<file path="src/rtl/pr3_pkg.sv">
// Shared types and constants for the peak detector: Q3.13 phase type,
// the +/-pi wrap constants and the run FSM encoding.
package pr3_pkg;

   typedef logic signed [15:0] phase_t;

   localparam logic signed [16:0] PHASE_PI  = 17'sd25736;
   localparam logic signed [16:0] PHASE_2PI = 17'sd51472;

   typedef enum logic [1:0] {
      IDLE    = 2'd0,
      SEARCH  = 2'd1,
      CAPTURE = 2'd2,
      EMIT    = 2'd3
   } state_t;

endpackage

</file>
<file path="src/rtl/phase_wrap.sv">
// Combinational Q3.13 phase difference ph_i - ref_i, wrapped into (-pi, pi].
module phase_wrap
   import pr3_pkg::*;
(
   input  logic [15:0] ph_i,
   input  logic [15:0] ref_i,
   output logic [15:0] diff_o
);

   logic signed [16:0] raw_s;
   logic signed [16:0] wrap_s;

   // 17-bit difference so two full-range phases never overflow before the wrap.
   always_comb begin
      raw_s = $signed({ph_i[15], ph_i}) - $signed({ref_i[15], ref_i});
      if (raw_s > PHASE_PI) begin
         wrap_s = raw_s - PHASE_2PI;
      end else if (raw_s <= -PHASE_PI) begin
         wrap_s = raw_s + PHASE_2PI;
      end else begin
         wrap_s = raw_s;
      end
   end

   assign diff_o = 16'(wrap_s);

endmodule

</file>
<file path="src/rtl/peak_detect.sv">
// Finds the strongest positive-frequency bin of antenna 0 in each run of NSINK
// spectra, captures the other antennas' phase at that bin and emits one result.
module peak_detect
   import pr3_pkg::*;
#(
   parameter int NSINK  = 3,
   parameter int FFT    = 11,
   parameter int MWIDTH = 25,
   parameter int MINBIN = 1,
   parameter int BIN_HZ = 9766
)
(
   input  logic              clk,
   input  logic              reset,
   input  logic              sink_valid,
   input  logic              sink_sop,
   input  logic              sink_eop,
   input  logic [MWIDTH-1:0] sink_mag,
   input  logic [15:0]       sink_phase,
   output logic              source_valid,
   output logic [FFT-1:0]    source_bin,
   output logic [MWIDTH-1:0] source_mag,
   output logic [23:0]       source_freq,
   output logic [15:0]       source_phaseA,
   output logic [15:0]       source_phaseB,
   output logic              error
);

   localparam int CW = $clog2(NSINK);
   localparam int PW = FFT + 24;
   localparam logic [FFT-1:0] LAST_BIN = {FFT{1'b1}};
   localparam logic [FFT-1:0] MIN_BIN  = FFT'(MINBIN);
   localparam logic [FFT-1:0] HALF_BIN = FFT'(2 ** (FFT - 1));
   localparam logic [PW-1:0]  FREQ_MAX = PW'({24{1'b1}});

   state_t            state_q, state_d;
   logic [FFT-1:0]    bin_q, bin_d;
   logic [CW-1:0]     ch_q, ch_d;
   logic [MWIDTH-1:0] best_mag_q, best_mag_d;
   logic [FFT-1:0]    best_bin_q, best_bin_d;
   logic [15:0]       ph0_q, ph0_d;
   logic [15:0]       ph1_q, ph1_d;
   logic [15:0]       ph2_q, ph2_d;

   logic              st_vld_q, st_vld_d;
   logic [FFT-1:0]    st_bin_q, st_bin_d;
   logic [MWIDTH-1:0] st_mag_q, st_mag_d;
   logic [23:0]       st_freq_q, st_freq_d;
   logic [15:0]       st_pha_q, st_pha_d;
   logic [15:0]       st_phb_q, st_phb_d;

   logic              src_vld_q, src_vld_d;
   logic [FFT-1:0]    src_bin_q, src_bin_d;
   logic [MWIDTH-1:0] src_mag_q, src_mag_d;
   logic [23:0]       src_freq_q, src_freq_d;
   logic [15:0]       src_pha_q, src_pha_d;
   logic [15:0]       src_phb_q, src_phb_d;
   logic              err_q, err_d;

   logic [FFT-1:0]    cur_bin_s;
   logic              restart_s;
   logic [PW-1:0]     prod_s;
   logic [23:0]       freq_s;
   logic [15:0]       diff_a_s;
   logic [15:0]       diff_b_s;

   phase_wrap u_wrap_a (
      .ph_i   (ph1_q),
      .ref_i  (ph0_q),
      .diff_o (diff_a_s)
   );

   phase_wrap u_wrap_b (
      .ph_i   (ph2_q),
      .ref_i  (ph0_q),
      .diff_o (diff_b_s)
   );

   assign prod_s = PW'(best_bin_q) * PW'(BIN_HZ);
   assign freq_s = (prod_s > FREQ_MAX) ? 24'hFF_FFFF : prod_s[23:0];

   // Next-state logic: EMIT snapshot, then the current beat (restart first, then search/capture, then framing).
   always_comb begin
      state_d    = state_q;
      bin_d      = bin_q;
      ch_d       = ch_q;
      best_mag_d = best_mag_q;
      best_bin_d = best_bin_q;
      ph0_d      = ph0_q;
      ph1_d      = ph1_q;
      ph2_d      = ph2_q;
      st_vld_d   = 1'b0;
      st_bin_d   = st_bin_q;
      st_mag_d   = st_mag_q;
      st_freq_d  = st_freq_q;
      st_pha_d   = st_pha_q;
      st_phb_d   = st_phb_q;
      src_vld_d  = 1'b0;
      src_bin_d  = src_bin_q;
      src_mag_d  = src_mag_q;
      src_freq_d = src_freq_q;
      src_pha_d  = src_pha_q;
      src_phb_d  = src_phb_q;
      err_d      = 1'b0;
      cur_bin_s  = bin_q;
      restart_s  = 1'b0;

      if (st_vld_q) begin
         src_vld_d  = 1'b1;
         src_bin_d  = st_bin_q;
         src_mag_d  = st_mag_q;
         src_freq_d = st_freq_q;
         src_pha_d  = st_pha_q;
         src_phb_d  = st_phb_q;
      end else begin
         src_vld_d  = 1'b0;
      end

      if (state_q == EMIT) begin
         st_vld_d  = 1'b1;
         st_bin_d  = best_bin_q;
         st_mag_d  = best_mag_q;
         st_freq_d = freq_s;
         st_pha_d  = diff_a_s;
         st_phb_d  = diff_b_s;
         state_d   = IDLE;
      end else begin
         st_vld_d  = 1'b0;
      end

      // The only legal sop inside a run is the first beat of a capture spectrum.
      if (sink_valid && sink_sop) begin
         cur_bin_s = '0;
         restart_s = !((state_q == CAPTURE) && (bin_q == '0));
         err_d     = (state_q == SEARCH) || ((state_q == CAPTURE) && (bin_q != '0));
      end else begin
         cur_bin_s = bin_q;
         restart_s = 1'b0;
      end

      if (restart_s) begin
         state_d    = SEARCH;
         ch_d       = '0;
         best_mag_d = '0;
         best_bin_d = MIN_BIN;
         ph0_d      = '0;
         ph1_d      = '0;
         ph2_d      = '0;
      end else begin
         ch_d       = ch_q;
      end

      if (sink_valid && ((state_d == SEARCH) || (state_d == CAPTURE))) begin
         case (state_d)
            SEARCH: begin
               if ((cur_bin_s >= MIN_BIN) && (cur_bin_s < HALF_BIN) && (sink_mag > best_mag_d)) begin
                  best_mag_d = sink_mag;
                  best_bin_d = cur_bin_s;
                  ph0_d      = sink_phase;
               end else begin
                  best_bin_d = best_bin_d;
               end
            end
            CAPTURE: begin
               if (cur_bin_s == best_bin_d) begin
                  case (ch_d)
                     CW'(1):  ph1_d = sink_phase;
                     CW'(2):  ph2_d = sink_phase;
                     default: ph1_d = ph1_d;
                  endcase
               end else begin
                  ph1_d = ph1_d;
               end
            end
            default: state_d = state_d;
         endcase

         if (sink_eop) begin
            bin_d = '0;
            if (cur_bin_s != LAST_BIN) begin
               err_d   = 1'b1;
               state_d = IDLE;
            end else if (state_d == SEARCH) begin
               state_d = CAPTURE;
               ch_d    = CW'(1);
            end else if (ch_d == CW'(NSINK - 1)) begin
               state_d = EMIT;
            end else begin
               ch_d    = ch_d + 1'b1;
            end
         end else if (cur_bin_s == LAST_BIN) begin
            bin_d   = '0;
            err_d   = 1'b1;
            state_d = IDLE;
         end else begin
            bin_d   = cur_bin_s + 1'b1;
         end
      end else begin
         bin_d = bin_q;
      end
   end

   // All state, result stage and output registers; synchronous active-low reset.
   always_ff @(posedge clk) begin
      if (!reset) begin
         state_q    <= IDLE;
         bin_q      <= '0;
         ch_q       <= '0;
         best_mag_q <= '0;
         best_bin_q <= MIN_BIN;
         ph0_q      <= '0;
         ph1_q      <= '0;
         ph2_q      <= '0;
         st_vld_q   <= 1'b0;
         st_bin_q   <= '0;
         st_mag_q   <= '0;
         st_freq_q  <= '0;
         st_pha_q   <= '0;
         st_phb_q   <= '0;
         src_vld_q  <= 1'b0;
         src_bin_q  <= '0;
         src_mag_q  <= '0;
         src_freq_q <= '0;
         src_pha_q  <= '0;
         src_phb_q  <= '0;
         err_q      <= 1'b0;
      end else begin
         state_q    <= state_d;
         bin_q      <= bin_d;
         ch_q       <= ch_d;
         best_mag_q <= best_mag_d;
         best_bin_q <= best_bin_d;
         ph0_q      <= ph0_d;
         ph1_q      <= ph1_d;
         ph2_q      <= ph2_d;
         st_vld_q   <= st_vld_d;
         st_bin_q   <= st_bin_d;
         st_mag_q   <= st_mag_d;
         st_freq_q  <= st_freq_d;
         st_pha_q   <= st_pha_d;
         st_phb_q   <= st_phb_d;
         src_vld_q  <= src_vld_d;
         src_bin_q  <= src_bin_d;
         src_mag_q  <= src_mag_d;
         src_freq_q <= src_freq_d;
         src_pha_q  <= src_pha_d;
         src_phb_q  <= src_phb_d;
         err_q      <= err_d;
      end
   end

   assign source_valid  = src_vld_q;
   assign source_bin    = src_bin_q;
   assign source_mag    = src_mag_q;
   assign source_freq   = src_freq_q;
   assign source_phaseA = src_pha_q;
   assign source_phaseB = src_phb_q;
   assign error         = err_q;

endmodule
</file>
<file path="config.mk">
export PLATFORM = asap7
export DESIGN_NAME = peak_detect
export DESIGN_NICKNAME = d
export VERILOG_FILES = /design/src/rtl/pr3_pkg.sv /design/src/rtl/phase_wrap.sv /design/src/rtl/peak_detect.sv
export SDC_FILE = /design/constraint.sdc
export NUM_CORES = 1
export LEC_CHECK = 0
export ABC_AREA = 1
export CORE_MARGIN = 3
export CORE_UTILIZATION = 37
export CORNER = BC
export DETAILED_ROUTE_END_ITERATION = 12
export DONT_BUFFER_PORTS = 1
export PLACE_DENSITY = 0.54
export REMOVE_ABC_BUFFERS = 1
export SLEW_MARGIN = 20
export SYNTH_ARGS = -nofsm -noshare
export SYNTH_HDL_FRONTEND = slang
export SYNTH_HIERARCHICAL = 1
export SYNTH_MINIMUM_KEEP_SIZE = 0
export SYNTH_SLANG_ARGS = --single-unit
</file>
<file path="constraint.sdc">
# times in ps, capacitances in fF
create_clock -name clk -period 1050 [get_ports clk]
set_input_delay 0 -clock clk [delete_from_list [all_inputs] [get_ports clk]]
set_output_delay 0 -clock clk [all_outputs]
set_load 0.5 [all_outputs]
</file>
==> impl_metrics.json, run 1 <==
{
  "status": "complete, no violations",
  "ios": 140,
  "cts_max_path_buffers": 3,
  "p_leak_nw": 267,
  "grt_pass1_vias": 23262,
  "internal-power_mw": 0.716,
  "place_ws_ps": 468,
  "synth_ff_type": "DFFHQNx1",
  "cts_tree": "built",
  "seqCellArea_um2": 83.4,
  "gp_congestion": 0.586,
  "firstDrtPassIters": 4,
  "p_clk_frac": 0.360,
  "cellPowerDensity_nw_per_um2": 2760,
  "total_power_mw": 1.03,
  "whs_ps": 3.91,
  "grt_pass1_wl_um": 12200,
  "synth_top_area_share": 0.243,
  "grt_overflow_total": 0,
  "syn_area_um2": 343,
  "min_path_cells": 6,
  "die_h_um": 36.4,
  "p_sw_frac": 0.306,
  "wl_m3_um": 3850,
  "hold_viol": 0,
  "route.m4.wl_um": 498,
  "fmax_ghz": 1.57,
  "power_frac_comb": 0.239,
  "placementRows": 111,
  "ys_seq_area_frac": 0.243,
  "clk-insertion-delay-late_ps": 74,
  "period_needed_ps": 639,
  "die-area_um2": 1330,
  "yosys.area.top_type": "DFFHQNx1",
  "end_kind": "flop",
  "seq_power_share": 0.401,
  "start_kind": "flop",
  "finalClockSkew_ps": 9.52,
  "clk_pin_slew_worst_paths_ps": 13,
  "n_fill_cell": 4791,
  "switchingPower_mw": 0.317,
  "nets": 3324,
  "cts_sinks": 286,
  "route.antenna.remaining_nets": 0,
  "fin_ws_ps": 411,
  "initial_core_util": 0.376,
  "drt_iter0_drc": 446,
  "peakVddDrop_v": 0.00136,
  "min_path_type": "input port to flop",
  "wl_per_cell_um": 2.20,
  "avgSynthCellArea_um2": 0.113,
  "vias": 24565,
  "syn_to_final_growth_pct": 9.16,
  "fin_crit_sh": 0.608,
  "maxSlewHeadroom": 0.213,
  "cts-root-buf": "BUFx8",
  "cp.arrival_ps": 704,
  "finalMaxSlewViolations": 0,
  "drcViolationCount": 0,
  "ys_warn_count": 34,
  "ys_ff_latch": 286,
  "required_ps": 1116,
  "routed_wl_um": 7810,
  "max_slew.worst_pin.slew_ps": 252,
  "rsz0062_at_grt": "false",
  "max_cap_viol_count": 0,
  "grt_use_total": 0.0698,
  "htreeDepth": 1,
  "cts_buffers": 19,
  "drive_gt1_frac": 0.300,
  "timing_worst_setup_path_type": "flop to flop",
  "setup_violations": 0,
  "viasPerCell": 6.93,
  "multi_input_area_um2": 225,
  "ff2ff_path_depth": 21,
  "final_core_util": 0.411,
  "finalSetupTns_ps": 0,
  "cp_max_fo": 52,
  "synth_area_leaders": "DFFHQNx1 24%, NAND2x1 11%, AOI21x1 8.4%",
  "die_w_um": 36.4,
  "wl_m2_um": 3260,
  "async_flop_share": 0,
  "diodes": 0,
  "grt_max_degree": 119,
  "numPortBuffers": 0,
  "synth_cells": 3021,
  "dp_hpwl_um": 5800,
  "synthDistinctLibCells": 44,
  "coreArea_um2": 911
}
## per-layer routing
layer / share of wire / track usage
M7: 0 / 0
M6: 0 / 0
M5: 0.027 / 0.0127
M4: 0.064 / 0.0153
M3: 0.49 / 0.146
M2: 0.42 / 0.162
## power by group through the flow
| stage | clock [mW] | combinational, mW | sequential [mW] |
|---|---|---|---|
| floorplan | 0 | 0.198 | 0.427 |
| global placement | 0 | 0.220 | 0.428 |
| detailed placement | 0 | 0.225 | 0.428 |
| CTS | 0.378 | 0.248 | 0.414 |
| global route | 0.392 | 0.259 | 0.413 |
| finish | 0.372 | 0.247 | 0.414 |
## final cells by class
cell class              instances  area share
multi-input cells            2062       0.601
flip-flops and latches        286       0.223
repair buffers                333      0.0665
inverters                     552      0.0658
well taps                     278      0.0217
clock buffers                  32      0.0210
clock inverters                 2    0.000702
## path summary, 6_finish.rpt
check	from	to	slack [ps]
worst max-delay path	state_q[0]	best_mag_q[0]	411
worst min-delay path	reset	ph2_q[3]	4
worst max register to register	state_q[0]	best_mag_q[0]	411
worst min register to register	best_mag_q[24]	st_mag_q[24]	45
## Yosys cell counts (all sizes together) (2+ instances only)
library cell,n
AND2,94
AND3,35
AND4,5
AO21,140
AO32,12
AOI21,247
AOI22,3
BUF,121
DFFHQN,286
FA,24
INV,552
NAND2,486
NAND3,49
NOR2,263
NOR3,16
OA21,152
OA211,95
OA22,2
OAI21,240
OR2,6
OR3,5
OR4,10
OR5,3
XNOR2,40
XOR2,131
## state kept, by name (all words and copies together), names as in the netlist, 24 cells and up
name / cells
best_mag_q: 25
source_freq: 24
source_mag: 25
st_freq_q: 24
st_mag_q: 25
## repair_timing
action / in CTS / in global routing
endpoints found under the hold margin: 176 / 0
hold buffers: 324 / 0
setup buffers: 0 / 0
## stage by stage
step | area [um2] | instances
floorplan | 333 | 2900
global placement | 342 | 3186
detailed placement | 342 | 3187
CTS | 374 | 3545
global route | 374 | 3545
finish | 374 | 3545
## cell families after synthesis
family	share of synthesized area
fa+ha+maj	0.0147
buf+inv	0.100
compound gates	0.287
simple gates	0.275
flops	0.243
xor+xnor	0.0801
## placed cells by master (no fill, tap or decap), types with 3 or more instances in the layout
| cell type | count |
|---|---|
| INVx1 | 527 |
| BUFx16f | 16 |
| NAND3x1 | 47 |
| NOR2x1 | 241 |
| BUFx2 | 328 |
| BUFx3 | 8 |
| NOR3x1 | 14 |
| OR3x1 | 5 |
| OR5x1 | 3 |
| AOI21x1 | 247 |
| NOR2x2 | 22 |
| AO21x1 | 140 |
| OR4x1 | 10 |
| NAND2x1 | 447 |
| INVx2 | 20 |
| BUFx8 | 4 |
| AND4x1 | 3 |
| FAx1 | 24 |
| OAI21x1 | 240 |
| XNOR2x2 | 40 |
| BUFx12 | 5 |
| AO32x1 | 12 |
| XOR2x2 | 130 |
| OA211x2 | 95 |
| INVx3 | 4 |
| OA21x2 | 152 |
| AND2x2 | 93 |
| AND3x1 | 34 |
| NAND2x2 | 39 |
| AOI22x1 | 3 |
| DFFHQNx1 | 285 |
| OR2x2 | 6 |
## worst max-delay path, cell delays in order, from the launching register on
cell      delay [ps]
DFFHQNx1          50
INVx1             16
NOR2x1            13
INVx1             15
OAI21x1            9
BUFx3             40
NAND2x1           44
XNOR2x2           29
NOR2x1            12
NAND2x1           14
NOR3x1            11
OAI21x1           12
AOI21x1            8
BUFx3             32
NAND2x2           92
INVx2             84
NAND2x1           26
BUFx2             18
BUFx2             12
BUFx2             13
AOI21x1            7
BUFx2             18
No activity file was read; power rests on OpenSTA's default activity.
==> run 2, diff against run 1 <==
--- a/config.mk
+++ b/config.mk
@@ -5,7 +5,7 @@
 export SDC_FILE = /design/constraint.sdc
 export NUM_CORES = 1
 export LEC_CHECK = 0
-export ABC_AREA = 1
+export ABC_AREA = 0
 export CORE_MARGIN = 3
 export CORE_UTILIZATION = 37
 export CORNER = BC
==> constraint.sdc (replaced) <==
# times in ps, capacitances in fF
create_clock -name clk -period 620 [get_ports clk]
set_input_delay 0 -clock clk [delete_from_list [all_inputs] [get_ports clk]]
set_output_delay 0 -clock clk [all_outputs]
set_load 0.5 [all_outputs]
==> run 2 against run 1 <==
Net effect: the run now ends with max-slew violations unresolved; synthesized area is 16% lower; die area decreased by 13%; wire length decreased by 13%; flip-flop and latch count stayed put; largest power group unchanged.
==> impl_metrics.json, run 2 <==
{
  "grt_max_degree": 168,
  "dp_hpwl_um": 4890,
  "use_m4": 0.0214,
  "peakVddDrop_v": 0.00191,
  "synthDistinctLibCells": 51,
  "hold_end": "best_mag_q[2]",
  "drt_iter0_drc": 596,
  "min_path_type": "input port to flop",
  "seqCellArea_um2": 83.4,
  "cellPowerDensity_nw_per_um2": 4500,
  "htreeDepth": 1,
  "r2r_start": "best_bin_q[9]",
  "worst-r2r-setup-slack_ps": 30,
  "yosys.area.top_type": "DFFHQNx1",
  "end_kind": "flop",
  "firstDrtPassIters": 4,
  "layout_commonest_cell": "INVx1",
  "max_cap_viol_count": 0,
  "rsz0062_at_grt": "false",
  "async_flop_share": 0,
  "maxSlewHeadroom": -0.416,
  "finalMaxSlewViolations": 83,
  "syn_to_final_growth_pct": 10.2,
  "mostFrequentLayoutCells": "361 x INVx1, 297 x BUFx2, 285 x DFFHQNx1",
  "cp_max_fo": 20,
  "route.antenna.remaining_nets": 0,
  "synth_top_area_share": 0.289,
  "grt_overflow_total": 0,
  "synth_area_leaders": "DFFHQNx1 29%, OA211x2 9.0%, NAND2x1 6.3%",
  "final_core_util": 0.414,
  "hold_viol": 0,
  "fin_crit_sh": 0.952,
  "cts_buffers": 18,
  "violations": "max-slew violations",
  "setup_violations": 0,
  "ios": 140,
  "synth_ff_type": "DFFHQNx1",
  "cp.arrival_ps": 655,
  "wl_m3_um": 3160,
  "die_h_um": 33.9,
  "n_fill_cell": 3822,
  "numPortBuffers": 0,
  "top_usage_layer": "M2",
  "ys_ff_latch": 286,
  "die-area_um2": 1150,
  "syn_area_um2": 288,
  "ys_warn_count": 34,
  "vias": 21037,
  "fmax_ghz": 1.69,
  "required_ps": 685,
  "total_power_mw": 1.43,
  "clk_pin_slew_worst_paths_ps": 15,
  "wl_per_cell_um": 2.41,
  "r2r_end": "st_freq_q[0]",
  "cts_resized": 0,
  "multi_input_area_um2": 178,
  "avgSynthCellArea_um2": 0.122,
  "grtUsagem2": 0.168,
  "start_kind": "flop",
  "cts-root-buf": "BUFx8",
  "period_needed_ps": 590,
  "coreArea_um2": 767,
  "synthMostInstantiatedCell": "INVx1",
  "synth_common_cells": "362 x INVx1, 286 x DFFHQNx1, 223 x OA211x2",
  "diodes": 0,
  "wl_m2_um": 2900,
  "gp_congestion": 0.566,
  "route.m4.wl_um": 626,
  "synth_cells": 2359,
  "cts_max_path_buffers": 3,
  "timing_worst_setup_path_type": "flop to flop",
  "ff2ff_path_depth": 17,
  "postCtsSetupBuffers": 0,
  "drive_gt1_frac": 0.417,
  "grt_use_total": 0.0684,
  "routed_wl_um": 6810,
  "clk-insertion-delay-late_ps": 71,
  "min_path_cells": 7,
  "cts_sinks": 286,
  "grt_pass1_wl_um": 10400,
  "whs_ps": 4.11,
  "nets": 2632,
  "die_w_um": 33.9,
  "cts_tree": "built",
  "p_leak_nw": 233,
  "use_m3": 0.132,
  "finalClockSkew_ps": 7.83,
  "initial_core_util": 0.376,
  "max_slew.worst_pin.slew_ps": 453,
  "viasPerCell": 7.44,
  "grt_pass1_vias": 19007,
  "ys_seq_area_frac": 0.289,
  "placementRows": 102,
  "drcViolationCount": 0,
  "status": "finished with violations",
  "hp-start": "sink_mag[2]"
}
==> run 2: how the worst max path moves through the flow <==
stage                       start       endpoint  slack [ps]  depth (start not counted)
global route        best_bin_q[9]   st_freq_q[0]           8                         17
finish              best_bin_q[9]   st_freq_q[0]          30                         17
floorplan                st_vld_q  source_bin[0]         -59                          3
detailed placement  best_bin_q[5]   st_freq_q[0]          14                         17
CTS                 best_bin_q[5]   st_freq_q[0]          21                         17
global placement    best_bin_q[5]   st_freq_q[0]          25                         17
==> run 2: kinds of logic after synthesis <==
| family | Yosys count | share of synthesized area |
|---|---|---|
| compound gates | 687 | 0.281 |
| simple gates | 684 | 0.223 |
| buf+inv | 504 | 0.0938 |
| flops | 286 | 0.289 |
| xor+xnor | 155 | 0.0874 |
| fa+ha+maj | 43 | 0.0256 |
==> run 2: routing by layer <==
layer / up-vias / share of wire
M4: 100 / 0.092
M2: 11678 / 0.43
M1: 8369 / -
M7: - / 0
M3: 888 / 0.46
M5: 2 / 0.018
M6: 0 / 0
==> run 2: where the power goes <==
group / switching, mW / total, mW / internal (mW) / leakage (nW)
clock network: 0.269 / 0.591 / 0.322 / 7.26
registers: 0.00108 / 0.698 / 0.697 / 47.2
logic: 0.0733 / 0.141 / 0.0675 / 179
total: 0.343 / 1.43 / 1.09 / 233
==> run 2: worst max-delay path: stages (launching register included) <==
cell      delay [ps]
DFFHQNx1          40
INVx1             20
NAND2x1           21
XNOR2x2           28
INVx1             12
FAx1              65
FAx1              60
INVx1             16
FAx1              81
OA22x2            34
OR4x1             14
OAI21x1            8
OR5x1             32
OA211x2           34
AND4x1            14
OR4x1             35
BUFx3             27
OA211x2           34
==> run 2: per-stage QoR <==
stage | setup TNS [ps] | setup slack [ps] | area (um2) | std cells
global placement | 0 | 25.2 | 288 | 2502
CTS | 0 | 20.8 | 317 | 2827
detailed placement | 0 | 14.1 | 288 | 2503
global route | 0 | 7.93 | 318 | 2829
finish | 0 | 29.9 | 318 | 2829
floorplan | -2233 | -59.0 | 277 | 2218
==> run 2: layout make-up <==
class | count | share of cell area
clock buffers | 28 | 0.0223
inverters | 363 | 0.0501
repair buffers | 324 | 0.0800
flip-flops and latches | 286 | 0.263
clock inverters | 3 | 0.00188
well taps | 256 | 0.0235
multi-input cells | 1569 | 0.560
==> run 2: what timing repair did <==
action,4_1_cts,5_1_grt
endpoints found under the setup margin,0,1
endpoints found under the hold margin,163,0
hold buffers,293,0
==> run 3, diff against run 2 <==
--- a/config.mk
+++ b/config.mk
@@ -6,6 +6,7 @@
 export NUM_CORES = 1
 export LEC_CHECK = 0
 export ABC_AREA = 0
+export CORE_ASPECT_RATIO = 1.1
 export CORE_MARGIN = 3
 export CORE_UTILIZATION = 37
 export CORNER = BC
==> run 3 against run 2 <==
Net effect: the run now ends clean; cell area is 0.25% lower; clock power is 2% higher; count of clock-buffer cells in the layout is 4 lower; cell count is 0.11% lower; clock skew is 0.35 ps higher; via count is 0.20% lower; largest power group unchanged.
==> impl_metrics.json, run 3 (synthesized netlist as in run 2, its figures left out) <==
{
  "status": "complete, no violations",
  "cp_cell_sequence": "NAND2x1 -> XNOR2x2 -> INVx1 -> FAx1 -> FAx1 -> INVx1 -> FAx1 -> OA22x2 -> OR4x1 -> OAI21x1 -> OR5x1 -> OA211x2 -> AND4x1 -> OR4x1 -> BUFx3 -> OA21x2",
  "end_kind": "flop",
  "cp.arrival_ps": 651,
  "period_needed_ps": 584,
  "crit_start": "best_bin_q[8]",
  "clk-insertion-delay-late_ps": 70,
  "grt_max_degree": 248,
  "p_clk_frac": 0.420,
  "fin_crit_sh": 0.942,
  "seq_power_share": 0.485,
  "cellPowerDensity_nw_per_um2": 4540,
  "ios": 140,
  "grt_pass1_vias": 19259,
  "drcViolationCount": 0,
  "cts_tree": "built",
  "start_kind": "flop",
  "n_fill_cell": 3835,
  "die_w_um": 32.6,
  "finalMaxSlewViolations": 0,
  "wl_per_cell_um": 2.36,
  "dp_hpwl_um": 4820,
  "hold_viol": 0,
  "top_layer_used": "M5",
  "max_cap_viol_count": 0,
  "p_leak_nw": 232,
  "drt_iter0_drc": 559,
  "routed_wl_um": 6680,
  "critPathCapture": "st_freq_q[5]",
  "initial_core_util": 0.376,
  "max_slew.worst_pin.slew_ps": 249,
  "postCtsSetupBuffers": 0,
  "cts_max_path_buffers": 3,
  "drive_gt1_frac": 0.413,
  "whs_ps": 3.66,
  "peakVddDrop_v": 0.00218,
  "r2r_start": "best_bin_q[8]",
  "viasPerCell": 7.43,
  "grt_overflow_total": 0,
  "path_depth": 16,
  "wl_m3_um": 3120,
  "wl_m2_um": 2800,
  "path_buf_inv": 3,
  "route.m4.wl_um": 616,
  "coreArea_um2": 768,
  "cts-root-buf": "BUFx8",
  "layout_commonest_cell": "INVx1",
  "cts_sinks": 286,
  "nets": 2617,
  "cpMostUsedCell": "FAx1",
  "power_frac_comb": 0.096,
  "die-area_um2": 1150,
  "internal-power_mw": 1.09,
  "finalSetupTns_ps": 0,
  "timing_worst_setup_path_type": "flop to flop",
  "switchingPower_mw": 0.346,
  "p_sw_frac": 0.240,
  "ff2ff_path_depth": 16,
  "worst-r2r-setup-slack_ps": 36,
  "rsz0062_at_grt": "false",
  "gp_congestion": 0.557,
  "numPortBuffers": 0,
  "route.antenna.remaining_nets": 0,
  "setup_violations": 0,
  "r2r_end": "st_freq_q[5]",
  "required_ps": 687,
  "grt_use_total": 0.0675,
  "cp_slowest_cell": "FAx1",
  "fmax_ghz": 1.71,
  "cts_buffers": 17,
  "die_h_um": 35.3,
  "min_path_type": "input port to flop",
  "mostFrequentLayoutCells": "361 x INVx1, 285 x DFFHQNx1, 277 x BUFx2",
  "grt_pass1_wl_um": 10300,
  "firstDrtPassIters": 6,
  "crit_path_max_incr_delay_ps": 79,
  "diodes": 0,
  "cp_max_fo": 19,
  "maxSlewHeadroom": 0.220,
  "finalClockSkew_ps": 8.18,
  "crit_family": "adder cells",
  "clk_pin_slew_worst_paths_ps": 15,
  "vias": 20995,
  "syn_to_final_growth_pct": 9.93,
  "placementRows": 107,
  "htreeDepth": 1
}
[run 3: power groups by stage]
| stage | combinational (mW) | sequential, mW | clock (mW) |
|---|---|---|---|
| global placement | 0.0980 | 0.721 | 0 |
| detailed placement | 0.108 | 0.721 | 0 |
| finish | 0.138 | 0.697 | 0.604 |
| global route | 0.144 | 0.696 | 0.633 |
| CTS | 0.136 | 0.698 | 0.613 |
| floorplan | 0.0857 | 0.723 | 0 |
[run 3: how the worst min path moves through the flow]
stage / to / cells past startpoint / start / slack (ps)
after CTS: best_mag_q[16] / 7 / sink_mag[16] / 0.05
final: best_mag_q[1] / 7 / sink_mag[1] / 4
after global placement: best_mag_q[18] / 2 / sink_mag[18] / 7
after floorplan: bin_q[1] / 1 / reset / 0.2
after detailed placement: best_mag_q[8] / 2 / sink_mag[8] / 7
after global routing: best_mag_q[2] / 7 / sink_mag[2] / 0.6
[run 3: through the flow]
stage / power [mW] / utilization / worst slack, ps / area (um2) / cells
2_1_floorplan: 0.808 / - / -59.0 / 277 / 2218
3_3_place_gp: 0.819 / 0.375 / 47.9 / 288 / 2516
3_5_place_dp: 0.829 / 0.375 / 35.8 / 288 / 2517
4_1_cts: 1.45 / 0.412 / 37.9 / 316 / 2824
5_1_grt: 1.47 / 0.413 / 11.3 / 317 / 2826
6_report: 1.44 / 0.413 / 36.1 / 317 / 2826
[run 3: routing by layer]
metal	vias up	GRT usage
M2	11726	0.160
M1	8337	-
M5	0	0.0103
M4	104	0.0217
M7	-	0
M6	0	0
M3	828	0.134
[run 3: area by class of cell]
| class | count | area [um2] | area share |
|---|---|---|---|
| clock buffers | 24 | 7.03 | 0.0222 |
| clock inverters | 6 | 0.904 | 0.00285 |
| inverters | 363 | 15.9 | 0.0502 |
| multi-input cells | 1569 | 178 | 0.561 |
| flip-flops and latches | 286 | 83.4 | 0.263 |
| well taps | 268 | 7.81 | 0.0247 |
| repair buffers | 310 | 24.0 | 0.0758 |
[run 3: worst reg2reg max path: stages, from the launching register on]
cell and delay, ps:
DFFHQNx1 57, NAND2x1 27, XNOR2x2 28, INVx1 13
FAx1 67, FAx1 59, INVx1 16, FAx1 79
OA22x2 35, OR4x1 14, OAI21x1 8, OR5x1 32
OA211x2 34, AND4x1 15, OR4x1 37, BUFx3 31
OA21x2 28
[run 3: what timing repair did]
action,in CTS,in global routing
hold buffers,277,0
gates resized for setup,0,0
hold endpoints to repair,149,0
setup endpoints to repair,0,0
